This run uses the IHP SG13G2 PDK with a modified .lib file. The gates' delay, capacitance and power values were changed, so the results differ from those of the original IHP SG13G2. The other PDK files (.lef, .gds, wire RC) are unchanged.

==> config.mk <==
export PLATFORM = ihp-sg13g2
export DESIGN_NAME = clock_time_ctrl
export DESIGN_NICKNAME = d
export VERILOG_FILES = /design/src/rtl/clock_time_ctrl.sv
export SDC_FILE = /design/constraint.sdc
export NUM_CORES = 1
export LEC_CHECK = 0
export ABC_AREA = 1
export BUFFER_PORTS_ARGS = -buffer_cell sg13g2_buf_2
export CAP_MARGIN = 20
export CELL_PAD_IN_SITES_DETAIL_PLACEMENT = 0
export CELL_PAD_IN_SITES_GLOBAL_PLACEMENT = 1
export CORE_UTILIZATION = 42
export CTS_CLUSTER_SIZE = 4
export DETAILED_ROUTE_END_ITERATION = 12
export LIB_FILES = /design/modified/sg13g2_stdcell_typ_1p20V_25C.lib
export PLACE_DENSITY_LB_ADDON = 0.1
export SETUP_SLACK_MARGIN = 0.2
export SLEW_MARGIN = 5
export SYNTH_ARGS = -nofsm -noshare
export SYNTH_HDL_FRONTEND = slang
export SYNTH_SLANG_ARGS = --single-unit
==> constraint.sdc <==
create_clock -name clk -period 1.8 [get_ports clk]
set_input_delay 0.27 -clock clk [delete_from_list [all_inputs] [get_ports clk]]
set_output_delay 0.27 -clock clk [all_outputs]
set_load 0.05 [all_outputs]
==> src/rtl/clock_time_ctrl.sv <==
// Timekeeping controller: 1 Hz prescaler, hh:mm:ss counters and a button-sequenced set mode.
// Optional alarm (alarm set modes, alarm_arm/alarm_o) is built when CLOCK_ALARM_EN is defined.
module clock_time_ctrl #(
    parameter int unsigned TICK_DIV  = 50_000_000
`ifdef CLOCK_ALARM_EN
    ,
    parameter int unsigned ALARM_LEN = 30
`endif
) (
    input  logic       clk,
    input  logic       rst_n,
    input  logic       mode_btn,
    input  logic       inc_btn,
`ifdef CLOCK_ALARM_EN
    input  logic       alarm_arm,
    output logic       alarm_o,
`endif
    output logic [5:0] sec,
    output logic [5:0] min,
    output logic [4:0] hour,
    output logic [2:0] mode,
    output logic [2:0] blink_mask,
    output logic       tick_o
);

    localparam int unsigned PW = (TICK_DIV > 1) ? $clog2(TICK_DIV) : 1;

    typedef enum logic [2:0] {
        RUN      = 3'd0,
        SET_HOUR = 3'd1,
        SET_MIN  = 3'd2,
        SET_SEC  = 3'd3
`ifdef CLOCK_ALARM_EN
        ,
        AL_HOUR  = 3'd4,
        AL_MIN   = 3'd5
`endif
    } state_t;

    state_t        state;
    state_t        state_nx;
    logic [2:0]    mask_nx;
    logic [PW-1:0] presc;
    logic          mode_q;
    logic          inc_q;
    logic          mode_press;
    logic          inc_press;
    logic          mode_act;
    logic          inc_act;
    logic          tick_now;
    logic [5:0]    sec_nx;
    logic [5:0]    min_nx;
    logic [4:0]    hour_nx;

    function automatic logic [5:0] wrap59(input logic [5:0] v);
        return (v == 6'd59) ? 6'd0 : v + 6'd1;
    endfunction

    function automatic logic [4:0] wrap23(input logic [4:0] v);
        return (v == 5'd23) ? 5'd0 : v + 5'd1;
    endfunction

    assign mode = state;

    // Press detection, tick qualification, carry chain and mode sequencing
    always_comb begin
        mode_press = mode_btn & ~mode_q;
        inc_press  = inc_btn & ~inc_q;
`ifdef CLOCK_ALARM_EN
        // a press that silences the alarm is consumed
        mode_act   = mode_press & ~alarm_o;
        inc_act    = inc_press & ~alarm_o;
`else
        mode_act   = mode_press;
        inc_act    = inc_press;
`endif
        tick_now   = (state == RUN) && !mode_act && (presc == PW'(TICK_DIV - 1));

        sec_nx  = wrap59(sec);
        min_nx  = (sec == 6'd59) ? wrap59(min) : min;
        hour_nx = (sec == 6'd59 && min == 6'd59) ? wrap23(hour) : hour;

        state_nx = RUN;
        case (state)
            RUN:      state_nx = SET_HOUR;
            SET_HOUR: state_nx = SET_MIN;
            SET_MIN:  state_nx = SET_SEC;
`ifdef CLOCK_ALARM_EN
            SET_SEC:  state_nx = AL_HOUR;
            AL_HOUR:  state_nx = AL_MIN;
            AL_MIN:   state_nx = RUN;
`else
            SET_SEC:  state_nx = RUN;
`endif
            default:  state_nx = RUN;
        endcase

        mask_nx = 3'b000;
        case (state_nx)
            SET_HOUR: mask_nx = 3'b100;
            SET_MIN:  mask_nx = 3'b010;
            SET_SEC:  mask_nx = 3'b001;
`ifdef CLOCK_ALARM_EN
            AL_HOUR:  mask_nx = 3'b100;
            AL_MIN:   mask_nx = 3'b010;
`endif
            default:  mask_nx = 3'b000;
        endcase
    end

    // Mode FSM, prescaler and time counters; a mode press pre-empts everything else
    always_ff @(posedge clk) begin
        if (!rst_n) begin
            state      <= RUN;
            blink_mask <= 3'b000;
            presc      <= '0;
            tick_o     <= 1'b0;
            sec        <= 6'd0;
            min        <= 6'd0;
            hour       <= 5'd0;
            mode_q     <= 1'b0;
            inc_q      <= 1'b0;
        end else begin
            mode_q <= mode_btn;
            inc_q  <= inc_btn;
            tick_o <= 1'b0;
            if (mode_act) begin
                state      <= state_nx;
                blink_mask <= mask_nx;
                presc      <= '0;
            end else if (state == RUN) begin
                if (tick_now) begin
                    presc  <= '0;
                    tick_o <= 1'b1;
                    sec    <= sec_nx;
                    min    <= min_nx;
                    hour   <= hour_nx;
                end else begin
                    presc <= presc + PW'(1);
                end
            end else if (inc_act) begin
                case (state)
                    SET_HOUR: hour <= wrap23(hour);
                    SET_MIN:  min  <= wrap59(min);
                    SET_SEC:  sec  <= wrap59(sec);
                    default:  ;
                endcase
            end
        end
    end

`ifdef CLOCK_ALARM_EN
    localparam int unsigned AW = (ALARM_LEN > 1) ? $clog2(ALARM_LEN + 1) : 1;

    logic [4:0]    alarm_hour;
    logic [5:0]    alarm_min;
    logic [AW-1:0] alarm_cnt;

    // Alarm time registers and alarm_o lifetime (counted in further ticks)
    always_ff @(posedge clk) begin
        if (!rst_n) begin
            alarm_hour <= 5'd0;
            alarm_min  <= 6'd0;
            alarm_cnt  <= '0;
            alarm_o    <= 1'b0;
        end else begin
            if (inc_act && !mode_act && state == AL_HOUR) alarm_hour <= wrap23(alarm_hour);
            if (inc_act && !mode_act && state == AL_MIN)  alarm_min  <= wrap59(alarm_min);
            if (alarm_o) begin
                if (!alarm_arm || mode_press || inc_press) begin
                    alarm_o <= 1'b0;
                end else if (tick_now) begin
                    if (alarm_cnt == AW'(ALARM_LEN - 1)) alarm_o <= 1'b0;
                    else alarm_cnt <= alarm_cnt + AW'(1);
                end
            end else if (tick_now && alarm_arm && hour_nx == alarm_hour &&
                         min_nx == alarm_min && sec_nx == 6'd0) begin
                alarm_o   <= 1'b1;
                alarm_cnt <= '0;
            end
        end
    end
`endif

endmodule

==> ihp-sg13g2_excerpts/config.mk <==
# Some lines of ihp-sg13g2/config.mk
# A value set with ?= is a default, which the design's own settings replace.
export DONT_USE_CELLS += \
sg13g2_lgcp_1 \
sg13g2_sighold \
sg13g2_slgcp_1 \
sg13g2_dfrbp_2
export IO_PLACER_V ?= Metal2
export IO_PLACER_H ?= Metal3
export CORE_MARGIN ?= 17.5
export PLACE_DENSITY ?= 0.65
export MIN_ROUTING_LAYER    ?= Metal2
export MAX_ROUTING_LAYER    ?= Metal5
==> ihp-sg13g2_excerpts/tech.lef <==
# Some lines of ihp-sg13g2/lef/sg13g2_tech.lef
LAYER Metal1
  TYPE ROUTING ;
  DIRECTION HORIZONTAL ;
  PITCH 0.42 ;
  WIDTH 0.16 ;
END Metal1
LAYER Metal2
  TYPE ROUTING ;
  DIRECTION VERTICAL ;
  PITCH 0.48 ;
  WIDTH 0.20 ;
END Metal2
LAYER Metal3
  TYPE ROUTING ;
  DIRECTION HORIZONTAL ;
  PITCH 0.42 ;
  WIDTH 0.20 ;
END Metal3
LAYER Metal4
  TYPE ROUTING ;
  DIRECTION VERTICAL ;
  PITCH 0.48 ;
  WIDTH 0.20 ;
END Metal4
LAYER Metal5
  TYPE ROUTING ;
  DIRECTION HORIZONTAL ;
  PITCH 0.42 ;
  WIDTH 0.20 ;
END Metal5
# Some lines of ihp-sg13g2/lef/sg13g2_stdcell.lef
SITE CoreSite
  CLASS CORE ;
  SIZE 0.48 BY 3.78 ;
END CoreSite
==> ihp-sg13g2_excerpts/setRC.tcl <==
# Some lines of ihp-sg13g2/setRC.tcl
# kohm/um and pF/um, for estimates until the routed wires are extracted.
set_layer_rc -layer Metal2 -resistance 2.53519E-03 -capacitance 1.69121E-04
set_layer_rc -layer Metal3 -resistance 1.54329E-03 -capacitance 1.82832E-04
set_layer_rc -layer Metal4 -resistance 6.31424E-04 -capacitance 1.66454E-04
set_layer_rc -layer Metal5 -resistance 6.84051E-04 -capacitance 8.57431E-05
set_wire_rc -signal -resistance 2.07259E-03 -capacitance 1.73072E-04
set_wire_rc -clock -resistance 2.48603E-03 -capacitance 1.44812E-04
==> ihp-sg13g2_excerpts/modified/cells.lib <==
/* Modified .lib (not the original IHP SG13G2 values) */
/* Excerpt of the modified library that the flow read. Cells: for some kinds of gate, the type with
   the most instances after synthesis of run 1. Some cells of the worst setup path after layout of
   run 1 are included. Some of that path's arcs have their delay table, with only the index points
   near the path's slews and loads. Further tables are examples, with their first few index points
   only. Everything else is left out. */
/* /design/modified/sg13g2_stdcell_typ_1p20V_25C.lib (modified) */
library (sg13g2_stdcell_typ_1p20V_25C) {
  delay_model : table_lookup;
  capacitive_load_unit (1,pf);
  leakage_power_unit : "1pW";
  time_unit : "1ns";
  voltage_unit : "1V";
  input_threshold_pct_fall : 50;
  input_threshold_pct_rise : 50;
  nom_voltage : 1.2;
  output_threshold_pct_fall : 50;
  output_threshold_pct_rise : 50;
  slew_lower_threshold_pct_fall : 20;
  slew_lower_threshold_pct_rise : 20;
  slew_upper_threshold_pct_fall : 80;
  slew_upper_threshold_pct_rise : 80;
  power_lut_template (POWER_7x7ds1) {
    variable_1 : input_transition_time;
    variable_2 : total_output_net_capacitance;
  }
  lu_table_template (TIMING_DELAY_7x7ds1) {
    variable_1 : input_net_transition;
    variable_2 : total_output_net_capacitance;
  }
  power_lut_template (passive_POWER_7x1ds1) {
    variable_1 : input_transition_time;
  }
  cell (sg13g2_a21oi_1) {
    area : 9.072;
    cell_leakage_power : 124.78;
    pin (Y) {
      direction : "output";
      function : "!((A1*A2)+B1)";
      timing () {
        related_pin : "A1";
        timing_sense : negative_unate;
        timing_type : combinational;
        cell_rise (TIMING_DELAY_7x7ds1) {
          index_1 ("0.0186, 0.0966");
          index_2 ("0.001, 0.0234");
          values ( \
            "0.0694271, 0.26448", \
            "0.107519, 0.31252" \
          );
        }
      }
    }
    pin (A1) {
      direction : "input";
      capacitance : 0.002381;
    }
    pin (A2) {
      direction : "input";
      capacitance : 0.0024091;
    }
    pin (B1) {
      direction : "input";
      capacitance : 0.00227385;
    }
  }
  cell (sg13g2_buf_1) {
    area : 7.2576;
    cell_leakage_power : 131.277;
    pin (X) {
      direction : "output";
      function : "A";
      timing () {
        related_pin : "A";
        timing_sense : positive_unate;
        timing_type : combinational;
        cell_rise (TIMING_DELAY_7x7ds1) {
          index_1 ("0.0186, 0.0966");
          index_2 ("0.001, 0.0234");
          values ( \
            "0.0467188, 0.108396", \
            "0.0779958, 0.140274" \
          );
        }
      }
    }
    pin (A) {
      direction : "input";
      capacitance : 0.00194652;
    }
  }
  cell (sg13g2_dfrbpq_1) {
    area : 48.9888;
    cell_leakage_power : 658.566;
    pin (Q) {
      direction : "output";
      function : "IQ";
    }
    pin (CLK) {
      direction : "input";
      capacitance : 0.00299125;
      internal_power () {
        rise_power (passive_POWER_7x1ds1) {
          index_1 ("0.0186, 0.0966");
          values ( \
            "0.0125934, 0.012153" \
          );
        }
      }
    }
    pin (D) {
      direction : "input";
      capacitance : 0.00153319;
    }
    pin (RESET_B) {
      direction : "input";
      capacitance : 0.00549359;
    }
    ff (IQ,IQN) {
      clear : "RESET_B'";
      clocked_on : "CLK";
      next_state : "D";
    }
  }
  cell (sg13g2_dfrbpq_2) {
    area : 50.8032;
    pin (Q) {
      direction : "output";
      function : "IQ";
      timing () {
        related_pin : "CLK";
        timing_sense : non_unate;
        timing_type : rising_edge;
        cell_rise (TIMING_DELAY_7x7ds1) {
          index_1 ("0.0186, 0.0966");
          index_2 ("0.001, 0.0468");
          values ( \
            "0.294763, 0.421071", \
            "0.360849, 0.487142" \
          );
        }
      }
    }
    pin (CLK) {
      direction : "input";
      capacitance : 0.00300138;
    }
    pin (D) {
      direction : "input";
      capacitance : 0.00153714;
    }
    pin (RESET_B) {
      direction : "input";
      capacitance : 0.00554118;
    }
    ff (IQ,IQN) {
      clear : "RESET_B'";
      clocked_on : "CLK";
      next_state : "D";
    }
  }
  cell (sg13g2_inv_1) {
    area : 5.4432;
    cell_leakage_power : 64.2633;
    pin (Y) {
      direction : "output";
      function : "!(A)";
      timing () {
        related_pin : "A";
        timing_sense : negative_unate;
        timing_type : combinational;
        cell_rise (TIMING_DELAY_7x7ds1) {
          index_1 ("0.0186, 0.0966");
          index_2 ("0.001, 0.0234, 0.039");
          values ( \
            "0.0345487, 0.142627, 0.21527", \
            "0.0669201, 0.213997, 0.289535" \
          );
        }
      }
      internal_power () {
        related_pin : "A";
        rise_power (POWER_7x7ds1) {
          index_1 ("0.0186, 0.0966");
          index_2 ("0.001, 0.0234, 0.039");
          values ( \
            "0.00173094, 0.00222588, 0.00221908", \
            "0.00173043, 0.00195037, 0.00203776" \
          );
        }
      }
    }
    pin (A) {
      direction : "input";
      capacitance : 0.00312552;
    }
  }
  cell (sg13g2_nand2_1) {
    area : 7.2576;
    cell_leakage_power : 110.494;
    pin (Y) {
      direction : "output";
      function : "!(A*B)";
    }
    pin (A) {
      direction : "input";
      capacitance : 0.00239532;
    }
    pin (B) {
      direction : "input";
      capacitance : 0.00247184;
    }
  }
  cell (sg13g2_nand2_2) {
    area : 10.8864;
    pin (Y) {
      direction : "output";
      function : "!(A*B)";
      timing () {
        related_pin : "A";
        timing_sense : negative_unate;
        timing_type : combinational;
        cell_fall (TIMING_DELAY_7x7ds1) {
          index_1 ("0.0186, 0.0966");
          index_2 ("0.001, 0.0468");
          values ( \
            "0.0374746, 0.173457", \
            "0.0656967, 0.229345" \
          );
        }
      }
      timing () {
        related_pin : "B";
        timing_sense : negative_unate;
        timing_type : combinational;
        cell_fall (TIMING_DELAY_7x7ds1) {
          index_1 ("0.0186, 0.0966");
          index_2 ("0.001, 0.0468");
          values ( \
            "0.0452787, 0.1798", \
            "0.0774299, 0.229707" \
          );
        }
      }
    }
    pin (A) {
      direction : "input";
      capacitance : 0.00464104;
    }
    pin (B) {
      direction : "input";
      capacitance : 0.0047419;
    }
  }
  cell (sg13g2_nand3_1) {
    area : 9.072;
    pin (Y) {
      direction : "output";
      function : "!(A*B*C)";
      timing () {
        related_pin : "A";
        timing_sense : negative_unate;
        timing_type : combinational;
        cell_fall (TIMING_DELAY_7x7ds1) {
          index_1 ("0.0966, 0.174");
          index_2 ("0.001, 0.0234, 0.039");
          values ( \
            "0.0937178, 0.293059, 0.41941", \
            "0.115605, 0.340644, 0.469495" \
          );
        }
      }
      timing () {
        related_pin : "B";
        timing_sense : negative_unate;
        timing_type : combinational;
        cell_fall (TIMING_DELAY_7x7ds1) {
          index_1 ("0.0966, 0.174, 0.3294");
          index_2 ("0.001, 0.0234, 0.039");
          values ( \
            "0.107056, 0.301138, 0.427322", \
            "0.13019, 0.343725, 0.472113", \
            "0.161382, 0.416511, 0.554868" \
          );
        }
      }
    }
    pin (A) {
      direction : "input";
      capacitance : 0.00239021;
    }
    pin (B) {
      direction : "input";
      capacitance : 0.00249788;
    }
    pin (C) {
      direction : "input";
      capacitance : 0.00247271;
    }
  }
  cell (sg13g2_nor2_1) {
    area : 7.2576;
    cell_leakage_power : 96.1913;
    pin (Y) {
      direction : "output";
      function : "!(A+B)";
      internal_power () {
        related_pin : "B";
        rise_power (POWER_7x7ds1) {
          index_1 ("0.0186, 0.0966, 0.174");
          index_2 ("0.001, 0.0234, 0.039");
          values ( \
            "0.00229732, 0.00272701, 0.00272959", \
            "0.00221153, 0.00246651, 0.00250304", \
            "0.00237001, 0.00244376, 0.00246334" \
          );
        }
      }
    }
    pin (A) {
      direction : "input";
      capacitance : 0.00346638;
    }
    pin (B) {
      direction : "input";
      capacitance : 0.00332773;
    }
  }
  cell (sg13g2_nor2_2) {
    area : 10.8864;
    pin (Y) {
      direction : "output";
      function : "!(A+B)";
      timing () {
        related_pin : "A";
        timing_sense : negative_unate;
        timing_type : combinational;
        cell_rise (TIMING_DELAY_7x7ds1) {
          index_1 ("0.0186, 0.0966");
          index_2 ("0.001, 0.0234");
          values ( \
            "0.0460917, 0.124258", \
            "0.0733919, 0.160171" \
          );
        }
      }
    }
    pin (A) {
      direction : "input";
      capacitance : 0.00661578;
    }
    pin (B) {
      direction : "input";
      capacitance : 0.00638892;
    }
  }
  cell (sg13g2_nor3_2) {
    area : 16.3296;
    pin (Y) {
      direction : "output";
      function : "!(A+B+C)";
      timing () {
        related_pin : "C";
        timing_sense : negative_unate;
        timing_type : combinational;
        cell_rise (TIMING_DELAY_7x7ds1) {
          index_1 ("0.0966, 0.174");
          index_2 ("0.001, 0.0468, 0.078");
          values ( \
            "0.0813471, 0.330922, 0.492323", \
            "0.0980356, 0.366734, 0.528069" \
          );
        }
      }
    }
    pin (A) {
      direction : "input";
      capacitance : 0.00656605;
    }
    pin (B) {
      direction : "input";
      capacitance : 0.00655705;
    }
    pin (C) {
      direction : "input";
      capacitance : 0.00635191;
    }
  }
  cell (sg13g2_o21ai_1) {
    area : 9.072;
    cell_leakage_power : 129.173;
    pin (Y) {
      direction : "output";
      function : "!((A1+A2)*B1)";
      timing () {
        related_pin : "A1";
        timing_sense : negative_unate;
        timing_type : combinational;
        cell_rise (TIMING_DELAY_7x7ds1) {
          index_1 ("0.0186, 0.0966, 0.174");
          index_2 ("0.001, 0.0234");
          values ( \
            "0.0688467, 0.230336", \
            "0.0982087, 0.263713", \
            "0.117301, 0.292278" \
          );
        }
      }
    }
    pin (A1) {
      direction : "input";
      capacitance : 0.00256238;
    }
    pin (A2) {
      direction : "input";
      capacitance : 0.00253886;
    }
    pin (B1) {
      direction : "input";
      capacitance : 0.00243932;
    }
  }
  cell (sg13g2_tiehi) {
    area : 7.2576;
    cell_leakage_power : 73.1633;
    pin (L_HI) {
      direction : "output";
      function : "1";
    }
  }
  cell (sg13g2_xnor2_1) {
    area : 14.5152;
    cell_leakage_power : 352.528;
    pin (Y) {
      direction : "output";
      function : "!(A^B)";
      timing () {
        related_pin : "A";
        timing_sense : non_unate;
        timing_type : combinational;
        cell_rise (TIMING_DELAY_7x7ds1) {
          index_1 ("0.0186, 0.0966");
          index_2 ("0.001, 0.0234, 0.039");
          values ( \
            "0.0995449, 0.341139, 0.505715", \
            "0.149946, 0.400007, 0.565249" \
          );
        }
      }
    }
    pin (A) {
      direction : "input";
      capacitance : 0.00640884;
    }
    pin (B) {
      direction : "input";
      capacitance : 0.00580067;
    }
  }
}
# results with the modified .lib
* Yosys cells after proc, flatten, opt, wreduce, memory -nomap -nowiden
Index checks and enable logic that the tools add are counted.
** Storage, ports and cells
- Latch bits :: 0
- Output and inout port bits :: 24
- Memory bits (writable) :: 0
- Flip-flop bits (word level) :: 52
- Word-level logic and storage cells :: 68
- Memories :: 0
- Memory bits (read-only) :: 0
** Cells by class
- Eq/ne operators :: 13
- Divide/modulo/power cells :: 0
- Shift-type cells :: 0
- Multipliers :: 0
- Add/sub/neg operators :: 4
- Multiplexer cells :: 21
- Bitwise logic cells :: 7
- Magnitude comparators :: 0
- Reductions and logical operators :: 14
** Operators by type and width (count)
- 2-to-1 mux 6 bit :: 11
- 2-to-1 mux 5 bit :: 6
- adder 26 x 1 -> 26 bit, second input constant :: 1
- equality test 26 bit, second input constant :: 1
- 2-to-1 mux 26 bit :: 1
- adder 6 x 1 -> 6 bit, second input constant :: 2
- equality test 3 x 2 -> 1 bit, second input constant :: 4
- equality test 6 bit, second input constant :: 2
- AND reduction 5 bit :: 2
- case mux 3 bit (3 select lines) :: 1
- nonzero test 2 bit :: 4
- equality test 3 x 1 -> 1 bit, second input constant :: 2
- != test 2 bit, second input constant :: 3
- case mux 2 bit (3 select lines) :: 1
- adder 5 x 1 -> 5 bit, second input constant :: 1
- equality test 5 bit, second input constant :: 1
- NOT 1 bit :: 5
- AND reduction 4 bit :: 1
- logical AND 1 bit :: 3
- logical NOT 3 bit :: 1
- OR reduction 3 bit :: 1
- AND 1 bit :: 2
- OR reduction 2 bit :: 1
- logical NOT 1 bit :: 1
- 2-to-1 mux 1 bit :: 1

* Logic depth before layout (Yosys ltp)
Gate-level depths: netlist of run 1.
- Word-level depth :: 7
- Mapped depth :: 13
- Mapped depth without buffers :: 12

* Worst setup path after synthesis of run 1
Ideal clock, no wire load.
- Path type :: register -> register
- Start point :: reg state[0] (netlist: mode[0])
- End point :: reg presc[11]
- Path buffers :: 1
- Path slack :: -0.296 ns
- Arrival :: 1.827 ns
- Cell stages (with the launch flop) :: 11
- Setup time :: 0.269 ns
- Path through :: dfrbpq_1 > nor2_1 > buf_2 > inv_1 > nor2_1 > inv_1 > nor2_1 > inv_1 > nor2_1 > nand2_1 > a221oi_1
** On the way
- Longest elaborated chain between the ends :: 4
** RTL lines
- start: declaration :: line 40 : state_t state;
- start signal: assignment :: line 128 : state <= state_nx;
- logical NOT 3 bit * :: line 77, 131
- logical AND 1 bit (2 in series) :: line 77 : tick_now = (state == RUN) && !mode_act && (presc == PW'(TICK_DIV - 1));
- 2-to-1 mux 26 bit :: line 132 : if (tick_now) begin
- end signal: assignment :: line 139 : presc <= presc + PW'(1);
- end: declaration :: line 43 : logic [PW-1:0] presc;
Every way passes the cells marked *; elsewhere a longest branch is shown, timed or not.
A chain may end at the register's enable or synchronous reset.

* Worst setup path in the final report of run 1
- Start point :: reg presc[1]
- End point :: reg presc[25]
** On the way
- Longest elaborated chain between the ends :: 3
- Elaborated cells between the ends (all ways) :: 4
- Classes of those cells :: add/sub (1); eq/ne (1); mux (1); reduce/logical (1)
** RTL lines (line)
- parallel branches: the longest is 2 deep, another holds adder 26 x 1 -> 26 bit
- 2-to-1 mux 26 bit * :: 132
Mark *: on every way between the ends.

* Use of the excerpt's cells after synthesis of run 1
** Instances and area
- nor2_1 :: count 62, total area 450.0 um^2
- dfrbpq_1 :: count 51, total area 2498.4 um^2
- inv_1 :: count 48, total area 261.3 um^2
- nand2_1 :: count 30, total area 217.7 um^2
- o21ai_1 :: count 24, total area 217.7 um^2
- a21oi_1 :: count 19, total area 172.4 um^2
- nand3_1 :: count 19, total area 172.4 um^2
- nand2_2 :: count 6, total area 65.3 um^2
- buf_1 :: count 6, total area 43.5 um^2
- nor2_2 :: count 5, total area 54.4 um^2
- nor3_2 :: count 4, total area 65.3 um^2
- xnor2_1 :: count 3, total area 43.5 um^2
- tiehi :: count 1, total area 7.3 um^2
- other types (13) :: count 65, total area 638.4 um^2
- all cells :: count 343, total area 4907.7 um^2

* Slew, load and delay along the final worst setup path of run 1
Extracted parasitics: loads include the wires, and delays are computed at the effective capacitance, not at the whole load.
** Start of the path
- Path type :: register -> register
- Launch clock arrival :: 0.2118 ns
** Arcs
- dfrbpq_2 :: timing arc CLK->Q, transitions rise->rise, wire delay to the input 0.0000 ns, input slew 0.0491 ns, fanout 2, load 0.0106 pF, arc delay 0.3470 ns
- nand2_2 :: timing arc B->Y, transitions rise->fall, wire delay to the input 0.0001 ns, input slew 0.0628 ns, fanout 2, load 0.0115 pF, arc delay 0.0966 ns
- nor2_2 :: timing arc A->Y, transitions fall->rise, wire delay to the input 0.0001 ns, input slew 0.0740 ns, fanout 2, load 0.0120 pF, arc delay 0.1068 ns
- nand2_2 :: timing arc A->Y, transitions rise->fall, wire delay to the input 0.0001 ns, input slew 0.0843 ns, fanout 2, load 0.0177 pF, arc delay 0.1191 ns
- nor3_2 :: timing arc C->Y, transitions fall->rise, wire delay to the input 0.0004 ns, input slew 0.0969 ns, fanout 2, load 0.0059 pF, arc delay 0.1083 ns
- nand3_1 :: timing arc A->Y, transitions rise->fall, wire delay to the input 0.0001 ns, input slew 0.0980 ns, fanout 2, load 0.0106 pF, arc delay 0.1796 ns
- nor3_2 :: timing arc C->Y, transitions fall->rise, wire delay to the input 0.0001 ns, input slew 0.1565 ns, fanout 2, load 0.0081 pF, arc delay 0.1351 ns
- nand3_1 :: timing arc B->Y, transitions rise->fall, wire delay to the input 0.0001 ns, input slew 0.1214 ns, fanout 2, load 0.0114 pF, arc delay 0.2075 ns
- nor3_2 :: timing arc C->Y, transitions fall->rise, wire delay to the input 0.0001 ns, input slew 0.1662 ns, fanout 2, load 0.0083 pF, arc delay 0.1389 ns
- nand3_1 :: timing arc A->Y, transitions rise->fall, wire delay to the input 0.0001 ns, input slew 0.1244 ns, fanout 3, load 0.0095 pF, arc delay 0.1806 ns
- nand2_1 :: timing arc A->Y, transitions fall->rise, wire delay to the input 0.0001 ns, input slew 0.1510 ns, fanout 1, load 0.0034 pF, arc delay 0.0839 ns
- nor2b_1 :: timing arc B_N->Y, transitions rise->rise, wire delay to the input 0.0000 ns, input slew 0.0655 ns, fanout 1, load 0.0021 pF, arc delay 0.1152 ns
** At the end point
- Arrival :: 2.0316 ns
- Data required time :: 1.8022 ns
- Path slack :: -0.2295 ns

# results with the modified .lib
==> results of run 1 <==
-- where the power goes --
group | internal (mW) | switching [mW]
logic | 0.0615 | 0.106
clock network | 0.327 | 0.272
registers | 1.76 | 0.00448
-- metal layers --
layer,GRT usage,part of all wire,routed length [um],up-vias
Metal1,-,-,-,1609
Metal2,0.194,0.57,6250,1281
Metal3,0.110,0.40,4300,44
Metal4,0,0.027,296,4
Metal5,0,0.0024,26,-
-- registers in the layout, indices dropped and copies added (netlist names) --
name,cells
mode,2
min,6
sec,6
hour,5
blink_mask,3
inc_q,1
presc,26
mode_q,1
tick_o,1
-- how the worst max path moves through the flow --
stage	to	start
after floorplan	presc[22]	presc[0]
after global placement	sec[2]	presc[19]
after detailed placement	presc[25]	presc[8]
after CTS	presc[25]	presc[1]
after global routing	presc[25]	presc[0]
final	presc[25]	presc[1]
-- cells by family after synthesis --
group,Yosys count
compound gates,53
xor+xnor,3
buf+inv,60
flops,51
other cells,2
simple gates,174
-- repair_timing --
item / CTS / global route
setup endpoints to repair: 45 / 44
pin swaps: 27 / 37
gates cloned: 0 / 0
resized for setup: 70 / 52
setup buffers: 35 / 21
-- worst max-delay path, delay by kind of cell (launching register included) --
family | cells | cell delay (ns)
and+or+nand+nor | 11 | 1.49
DFF | 1 | 0.35
-- area by class of cell --
cell class / count / area [sq um]
multi-input combinational: 230 / 2350
tie: 52 / 377
clock buffer: 16 / 218
sequential: 51 / 2530
fill: 629 / 3940
timing repair buffer: 193 / 1590
inverter: 52 / 379
-- synthesized netlist by cell type --
master     n
inv_2      4
nor2b_1   11
nand3b_1   1
nor4_1     4
nor2b_2    2
dfrbpq_1  51
nand2b_1   2
buf_1      6
nand2_1   30
o21ai_1   24
buf_2      2
nor2_1    62
nand3_1   19
a21oi_1   19
tiehi      1
nand2_2    6
nor2_2     5
nor3_2     4
a22oi_1    7
nor3_1    21
a221oi_1   2
inv_1     48
xnor2_1    3
nand4_1    7
tielo      1
a21o_1     1
-- stage by stage --
| stage | setup TNS [ns] | util | hold WS [ns] | instance area (sq um) | power, mW |
|---|---|---|---|---|---|
| 6_report | -4.93 | 0.654 | 0.247 | 7440 | 2.53 |
| 5_1_grt | -11.18 | 0.654 | 0.215 | 7440 | 2.62 |
| 4_1_cts | -2.85 | 0.621 | 0.235 | 7060 | 2.53 |
| 3_5_place_dp | -1.74 | 0.558 | 0.473 | 6350 | 1.93 |
| 3_3_place_gp | -0.539 | 0.558 | 0.472 | 6350 | 1.93 |
| 2_1_floorplan | -0.678 | - | 0.400 | 5360 | 1.88 |
==> results.txt, run 1 <==
----------------------------------------------------
[Yosys]
  Main combinational cell family by area after synthesis ... simple AND/OR/NAND/NOR gates
  Sequential area share after synthesis ... 0.509
  Count of synthesis-stage warnings from yosys ... 1
  Seq cells post-synth ... 51
  Netlist Area Pre-Place ... 4910 sq um
  Simple-gate area share of the yosys netlist ... 0.304
  Mapped Cells ... 343
  Cell taking the most area after synthesis ... dfrbpq_1
  Top cells by area, synth ... dfrbpq_1 (51%), nor2_1 (9.2%), inv_1 (5.3%)
  Share of synthesized area spent on multiplexers ... 0
  Cell variety after synth ... 26
  Compound-gate portion of the synthesized area ... 0.103
  Mean instance size in the synthesized netlist ... 14.3 sq um
  Share of the synthesized area in the top cell type ... 0.509
  Xor and xnor fraction of the mapped netlist area ... 0.00887

[Placed design]
  Last weighted congestion value of the routability-driven placer ... 0.483
  Cell Count Post-Placement ... 522
  Dpl ws ... -0.155 ns
  Number of port buffers ... 26
  DP HPWL ... 7570 um

[Worst setup path]
  Worst path required time ... 1.80 ns
  Setup slack of the most critical reg-to-reg path ... -0.23 ns
  Crit path kind ... flip-flop to flip-flop
  Series of cell instances along the critical path ... nand2_2 > nor2_2 > nand2_2 > nor3_2 > nand3_1 > nor3_2 > nand3_1 > nor3_2 > nand3_1 > nand2_1 > nor2b_1
  Endpoint of the most critical register-to-register path ... presc[25]
  Reg-to-reg startpoint ... presc[1]
  Critical path's slowest cell ... dfrbpq_2
  Max FO, Critical Path ... 3
  Launching element type of the critical path ... flip-flop
  Reg2reg path depth ... 11
  Arrival @ worst endpoint ... about 2 ns
  Worst stage delay on the critical path ... 0.35 ns
  Category of the worst setup path capture point ... flip-flop

[STA]
  Period utilisation layout ... 1.13
  Max-fanout violation count ... 0
  Number of slew-limit violations in the final report ... 0
  Post-layout min period ... between 2 and 2.5 ns
  # setup viols final ... 36
  Worst-Margin Slew ... 0.259 ns
  Fin Clk Skew ... 0.00581 ns
  Achievable Freq ... 493 MHz
  Final Hold Fails ... 0
  Setup repair after global routing missed its margin ... yes
  Setup slack after layout ... -0.229 ns
  Worst max-slew margin expressed relative to the limit ... 0.897

[Detailed routing]
  Drt via density ... 4.95
  Initial DRC count ... 143
  Final routed DRC violation total ... 0
  First drt pass iteration count ... 4
  WL/cell ... 18.3 um
  Routed Antenna Nets ... 0
  Via count ... roughly 2900
  Total wirelength of the detailed-routed design ... ~11000 um

[Die]
  Tap cell count ... 0
  Effective utilization at floorplan ... 0.431
  Die area ... 20500 sq um
  Row count ... 28
  Core Region ... 11400 sq um
  Number of ports placed on the die boundary ... 28
  Die width ... 143 um
  Die extent in y ... 143 um

[Power and ir drop]
  Power density over cell area ... 341 nW/um^2
  Peak ir drop on the vdd network ... 3.51 mV
  Static Leak ... between 300 and 400 nW

[Hold path]
  Worst min path class ... input port to flip-flop
  Hold Path End ... mode_q
  Hold path startpoint ... mode_btn
  Number of cells on the worst hold path ... 2

[Clocking]
  Master cell of the clock root buffer ... buf_4
  CTS max path bufs ... 2
  CTS tree ... built
  Hold-fix buffers, CTS ... 0
  Clock latency on the worst-skew pair ... 0.21 ns
  Clock-pin slew on the worst setup and hold paths ... 0.05 ns
  Number of sinks driven by the clock tree ... 51
  Inserted Clock Buffers ... 9
  Number of H-tree branching levels ... 3

[Outcome]
  Run status ... complete, but fails checks
  Failing checks ... negative setup slack

[Final layout]
  Commonest non-fill, non-tap cells in the layout ... buf_1 (131), buf_2 (58), tiehi (51)
  Filler-free cell count of the finished design ... 594
  Fraction of final layout cells sized beyond drive strength 1 ... 0.343
  Antenna diode instance count ... 0
  Area growth from synthesis to layout ... 51.5%
  Leading cell type in the layout, fill and taps excluded ... buf_1
  Number of nets at the end of the flow ... 593

[GRT]
  Pin count of the biggest net entering global routing ... 9
  Aggregate global-route resource usage ... 0.0736
  First-pass GRT wire length ... between 15000 and 20000 um
  Vias in the first global route ... 2979
  Grt total ovfl ... 0
  Number of antenna violations at the first check in global routing ... 0

[Flow run]
  Number of max-cap violations ... 0

----------------------------------------------------
(Power assumes the default switching activity.)
==> inputs of run 2 (changes only) <==
--- a/config.mk
+++ b/config.mk
@@ -11,10 +11,10 @@
 export CELL_PAD_IN_SITES_DETAIL_PLACEMENT = 0
 export CELL_PAD_IN_SITES_GLOBAL_PLACEMENT = 1
 export CORE_UTILIZATION = 42
-export CTS_CLUSTER_SIZE = 4
+export CTS_CLUSTER_SIZE = 7
 export DETAILED_ROUTE_END_ITERATION = 12
 export LIB_FILES = /design/modified/sg13g2_stdcell_typ_1p20V_25C.lib
-export PLACE_DENSITY_LB_ADDON = 0.1
+export PLACE_DENSITY = 0.89
 export SETUP_SLACK_MARGIN = 0.2
 export SLEW_MARGIN = 5
 export SYNTH_ARGS = -nofsm -noshare
# results with the modified .lib
==> results.txt, run 2 (synthesis gave the netlist of run 1 again) <==
----------------------------------------------------
[Flow run]
  Number of max-cap violations ... 0 (unchanged)

[Final layout]
  Largest reg by FF count ... presc
  Final Instance Area ... 7480 sq um (+0.59%)
  Fraction of final layout cells sized beyond drive strength 1 ... 0.349 (+0.00606)
  Commonest non-fill, non-tap cells in the layout ... buf_1 (139), buf_2 (54), tiehi (51)
  Largest register FFs ... 26 (unchanged)
  Filler-free cell count of the finished design ... 598 (+0.67%)
  Largest registers ... presc: 26 flops, min: 6 flops, sec: 6 flops
  Number of nets at the end of the flow ... 597 (+0.67%)
  Leading cell type in the layout, fill and taps excluded ... buf_1
  Area growth from synthesis to layout ... 52.4%
  Final core utilization ... 0.657 (+0.00383)
  Antenna diode instance count ... 0 (unchanged)

[Outcome]
  Failing checks ... negative setup slack
  Run status ... complete, but fails checks

[Die]
  Number of ports placed on the die boundary ... 28 (unchanged)
  Die area ... 20500 sq um (unchanged)
  Effective utilization at floorplan ... 0.431 (unchanged)
  Die width ... 143 um (unchanged)
  Die extent in y ... 143 um (unchanged)
  Core Region ... 11400 sq um (unchanged)
  Tap cell count ... 0 (unchanged)
  Row count ... 28 (unchanged)

[Worst setup path]
  Arrival @ worst endpoint ... 2.13 ns (+0.10 ns)
  Worst path required time ... 1.80 ns (about the same)
  Category of the worst setup path capture point ... flip-flop
  Max FO, Critical Path ... 2 (-1)
  Launching element type of the critical path ... flip-flop
  Crit path kind ... flip-flop to flip-flop

[Detailed routing]
  Via count ... 3148 (+7.1%)
  Metal4 wire length ... 981 um (+230%)
  Total wirelength of the detailed-routed design ... 11800 um (+8.7%)
  Routed Antenna Nets ... 0 (unchanged)
  WL/cell ... 19.8 um (+8.0%)
  Total routed wire length on the Metal2 layer ... 6500 um (+4.1%)
  First drt pass iteration count ... 4 (unchanged)
  Final routed DRC violation total ... 0 (unchanged)
  Wire length on Metal3 ... 4300 um (about the same)
  Drt via density ... 5.26 (+6.4%)
  Initial DRC count ... 175 (+22%)

[STA]
  Setup repair after global routing missed its margin ... yes
  Max-fanout violation count ... 0 (unchanged)
  Post-layout min period ... 2.12 ns (+0.0908 ns)
  Worst-Margin Slew ... 0.258 ns (-0.000792 ns)
  Setup slack after layout ... -0.320 ns (-0.0908 ns)
  Final Hold Fails ... 0 (unchanged)
  # setup viols final ... 39 (+8.3%)
  Number of slew-limit violations in the final report ... 0 (unchanged)
  Achievable Freq ... 472 MHz (-4.3%)
  Post-Route Setup TNS ... -6.27 ns (-1.33 ns)
  Fin Clk Skew ... 0.00763 ns (+0.00182 ns)
  Period utilisation layout ... 1.18 (+0.0505)
  Worst max-slew margin expressed relative to the limit ... 0.897 (about the same)
  Hold slack final ... 0.251 ns (+0.00360 ns)

[Placed design]
  Last weighted congestion value of the routability-driven placer ... 0.507 (+5.2%)
  Dpl ws ... -0.199 ns (-0.0447 ns)
  Cell Count Post-Placement ... 506 (-3.1%)
  Total cell area at the placement stage ... 6230 sq um (-1.9%)
  Number of port buffers ... 26 (unchanged)
  DP HPWL ... 7480 um (-1.2%)

[Hold path]
  Worst min path class ... input port to flip-flop

[Power and ir drop]
  Power density over cell area ... 326 nW/um^2 (-4.4%)
  Peak ir drop on the vdd network ... 4.83 mV (+38%)
  Total power ... 2.44 mW (-3.9%)
  Static Leak ... 347 nW (+1.0%)

[Clocking]
  CTS max path bufs ... 2 (unchanged)
  Inserted Clock Buffers ... 9 (unchanged)
  Clock-pin slew on the worst setup and hold paths ... 0.05 ns (about the same)
  Number of sinks driven by the clock tree ... 51 (unchanged)
  CTS tree ... built
  Clock latency on the worst-skew pair ... 0.22 ns (about the same)
  Number of H-tree branching levels ... 3 (unchanged)
  Master cell of the clock root buffer ... buf_4

[GRT]
  Aggregate global-route resource usage ... 0.0741 (+0.000498)
  Number of antenna violations at the first check in global routing ... 0 (unchanged)
  Vias in the first global route ... 2922 (-1.9%)
  Grt total ovfl ... 0 (unchanged)
  First-pass GRT wire length ... 17300 um (+0.12%)
  Pin count of the biggest net entering global routing ... 9 (unchanged)

----------------------------------------------------
==> run 2: power breakdown <==
group          total, mW  switching [mW]  internal, mW
logic              0.163           0.105        0.0578
clock network      0.504           0.276         0.227
registers           1.77         0.00587          1.76
==> run 2: worst max-delay path, cell delays in order, from the launching register on <==
cell      delay (ns)
dfrbpq_1        0.35
nand2_2         0.10
buf_1           0.09
buf_1           0.07
buf_1           0.06
buf_1           0.07
buf_1           0.06
buf_1           0.06
buf_1           0.06
buf_1           0.06
buf_1           0.06
buf_1           0.06
buf_2           0.07
nor2_2          0.08
nand2_2         0.09
inv_2           0.08
nand2_2         0.08
buf_1           0.09
nor2_2          0.09
buf_2           0.10
buf_1           0.06
a21oi_1         0.09
==> run 2: area by class of cell <==
type / instances / area [sq um]
clock buffer: 11 / 145
clock inverter: 5 / 27.2
fill: 598 / 3900
inverter: 52 / 370
multi-input combinational: 230 / 2400
sequential: 51 / 2540
tie: 52 / 377
timing repair buffer: 197 / 1630
==> run 2: layer usage <==
metal   track usage  vias up  part of all wire
Metal5            0        -            0.0023
Metal3        0.105      156              0.36
Metal2        0.202     1374              0.55
Metal1            -     1615                 -
Metal4      0.00137        3             0.083
==> run 2: path summary, 6_finish.rpt <==
kind / endpoint / cells after the start / slack (ns) / from
max reg2reg: presc[6] / 21 / -0.32 / presc[0]
min reg2reg: blink_mask[0] / 2 / 0.52 / blink_mask[0]
min: mode_q / 2 / 0.25 / mode_btn
max: presc[6] / 21 / -0.32 / presc[0]
==> run 2: repair_timing <==
item	in CTS	in global routing
gates cloned	0	0
setup buffers	40	36
gates resized for setup	57	75
hold buffers	0	0
pin swaps	24	44
setup endpoints to repair	40	44
==> inputs of run 3 (changes only) <==
--- a/config.mk
+++ b/config.mk
@@ -6,7 +6,7 @@
 export NUM_CORES = 1
 export LEC_CHECK = 0
 export ABC_AREA = 1
-export BUFFER_PORTS_ARGS = -buffer_cell sg13g2_buf_2
+export BUFFER_PORTS_ARGS = -buffer_cell sg13g2_buf_1
 export CAP_MARGIN = 20
 export CELL_PAD_IN_SITES_DETAIL_PLACEMENT = 0
 export CELL_PAD_IN_SITES_GLOBAL_PLACEMENT = 1
# results with the modified .lib
==> results.txt, run 3 (synthesis gave the netlist of run 1 again) <==
----------------------------------------------------
[STA]
  Fin Clk Skew ... 0.00705 ns (-0.000582 ns)
  Worst-Margin Slew ... 0.242 ns (-0.0164 ns)
  Post-layout min period ... 2.06 ns (-0.0614 ns)
  Worst max-slew margin expressed relative to the limit ... 0.903 (+0.00653)
  Max-fanout violation count ... 0 (unchanged)
  Post-Route Setup TNS ... -6.13 ns (+0.133 ns)
  Final Hold Fails ... 0 (unchanged)
  Setup slack after layout ... -0.259 ns (+0.0614 ns)
  Period utilisation layout ... 1.14 (-0.0341)
  # setup viols final ... 34 (-13%)
  Setup repair after global routing missed its margin ... yes
  Achievable Freq ... 486 MHz (+3.0%)
  Number of slew-limit violations in the final report ... 0 (unchanged)

[Hold path]
  Worst min path class ... input port to flip-flop

[Detailed routing]
  Metal4 wire length ... 656 um (-33%)
  Routed Antenna Nets ... 0 (unchanged)
  Total routed wire length on the Metal2 layer ... 6280 um (-3.4%)
  Wire length on Metal3 ... 4050 um (-5.9%)
  Drt via density ... 5.10 (-3.2%)
  WL/cell ... 18.8 um (-4.9%)
  First drt pass iteration count ... 4 (unchanged)
  Total wirelength of the detailed-routed design ... 11000 um (-7.0%)
  Initial DRC count ... 185 (+5.7%)
  Final routed DRC violation total ... 0 (unchanged)
  Via count ... 2981 (-5.3%)

[Final layout]
  Antenna diode instance count ... 0 (unchanged)
  Final core utilization ... 0.640 (-0.0172)
  Commonest non-fill, non-tap cells in the layout ... buf_1 (138), tiehi (51), nor2_1 (44)
  Area growth from synthesis to layout ... 48.4%
  Fraction of final layout cells sized beyond drive strength 1 ... 0.301 (-0.0486)
  Largest registers ... presc: 26 flops, min: 6 flops, sec: 6 flops
  Leading cell type in the layout, fill and taps excluded ... buf_1
  Largest register FFs ... 26 (unchanged)
  Largest reg by FF count ... presc
  Number of nets at the end of the flow ... 584 (-2.2%)

[Clocking]
  Inserted Clock Buffers ... 9 (unchanged)
  Master cell of the clock root buffer ... buf_4
  CTS tree ... built
  Clock latency on the worst-skew pair ... 0.22 ns (about the same)
  Number of sinks driven by the clock tree ... 51 (unchanged)
  Number of H-tree branching levels ... 3 (unchanged)
  Clock-pin slew on the worst setup and hold paths ... 0.05 ns (about the same)
  CTS max path bufs ... 2 (unchanged)

[Die]
  Tap cell count ... 0 (unchanged)
  Die width ... 143 um (unchanged)
  Row count ... 28 (unchanged)
  Effective utilization at floorplan ... 0.431 (unchanged)
  Die extent in y ... 143 um (unchanged)
  Number of ports placed on the die boundary ... 28 (unchanged)
  Core Region ... 11400 sq um (unchanged)
  Die area ... 20500 sq um (unchanged)

[Worst setup path]
  Launching element type of the critical path ... flip-flop
  Arrival @ worst endpoint ... 2.05 ns (-0.08 ns)
  Crit path kind ... flip-flop to flip-flop
  Max FO, Critical Path ... 4 (+2)
  Series of cell instances along the critical path ... nand2_2 > nor2_2 > nand2_2 > buf_2 > buf_2 > buf_1 > buf_2 > buf_8 > nor3_2 > nor2_2 > nor2_2 > nand3b_1 > buf_2 > buf_2 > nor2b_2 > o21ai_1 > nor2_1
  Worst path required time ... 1.79 ns (about the same)
  Category of the worst setup path capture point ... flip-flop
  Delay-heaviest family, CP ... simple AND/OR/NAND/NOR gates
  Critical path's slowest cell ... dfrbpq_1
  Cell with the most instances on the worst path ... buf_2
  Buf/Inv on CP ... 7 (-8)
  Worst stage delay on the critical path ... 0.35 ns (about the same)

[GRT]
  Pin count of the biggest net entering global routing ... 9 (unchanged)
  First-pass GRT wire length ... 17400 um (+0.50%)
  Aggregate global-route resource usage ... 0.0747 (+0.000648)
  Vias in the first global route ... 2906 (-0.55%)
  Number of antenna violations at the first check in global routing ... 0 (unchanged)
  Grt total ovfl ... 0 (unchanged)

[Power and ir drop]
  Power density over cell area ... 335 nW/um^2 (+2.9%)
  Peak ir drop on the vdd network ... 5.34 mV (+11%)
  Static Leak ... 363 nW (+4.4%)

[Outcome]
  Run status ... complete, but fails checks
  Failing checks ... negative setup slack

[Flow run]
  Number of max-cap violations ... 0 (unchanged)

[Placed design]
  DP HPWL ... 7620 um (+2.0%)
  Last weighted congestion value of the routability-driven placer ... 0.505 (-0.47%)
  Number of port buffers ... 26 (unchanged)

----------------------------------------------------
==> run 3: what timing repair did <==
| item | CTS | global route |
|---|---|---|
| pin swaps | 25 | 31 |
| setup endpoints to repair | 42 | 45 |
| setup buffers | 39 | 20 |
| hold buffers | 0 | 0 |
| cloned | 0 | 0 |
| gates resized for setup | 63 | 60 |
==> run 3: layer usage <==
metal,global-route usage,up-vias,part of all wire
Metal5,0,-,0
Metal4,0.00433,0,0.060
Metal3,0.101,118,0.37
Metal2,0.207,1277,0.57
Metal1,-,1586,-
==> run 3: worst paths after layout <==
path                 startpoint  slack [ns]             to  cells past startpoint
setup reg to reg       presc[0]       -0.26         sec[1]                     17
hold reg to reg   blink_mask[0]        0.54  blink_mask[0]                      2
hold / removal         mode_btn        0.25         mode_q                      2
setup / recovery       presc[0]       -0.26         sec[1]                     17
==> run 3: worst reg2reg max path, delay by kind of cell, from the launching register on <==
kind	cells	stage delay (ns)
AO/OA/AOI/OAI	1	0.08
buffers and inverters	7	0.56
AND/OR/NAND/NOR	9	0.83
flip-flops	1	0.35
==> run 3: report_power, final <==
group / internal [mW] / switching, mW / total (mW)
Combinational: 0.0678 / 0.112 / 0.180
Sequential: 1.76 / 0.00478 / 1.77
Clock: 0.227 / 0.266 / 0.493
==> run 3: layout make-up <==
type	instances	area [sq um]
fillers	603	4100
clock inverters	5	27.2
tie cells	52	377
clock buffers	11	145
inverters	52	383
multi-input cells	230	2320
repair buffers	184	1510
flip-flops and latches	51	2530
==> run 3: per-stage QoR <==
stage	total power [mW]	hold WS [ns]	setup WS, ns	area [sq um]	instances
floorplan	1.88	0.400	-0.130	5360	393
global placement	1.92	0.487	-0.152	6210	510
detailed placement	1.92	0.486	-0.245	6210	510
CTS	2.43	0.244	-0.216	6920	565
global route	2.52	0.235	-0.444	7280	585
finish	2.44	0.252	-0.259	7280	585
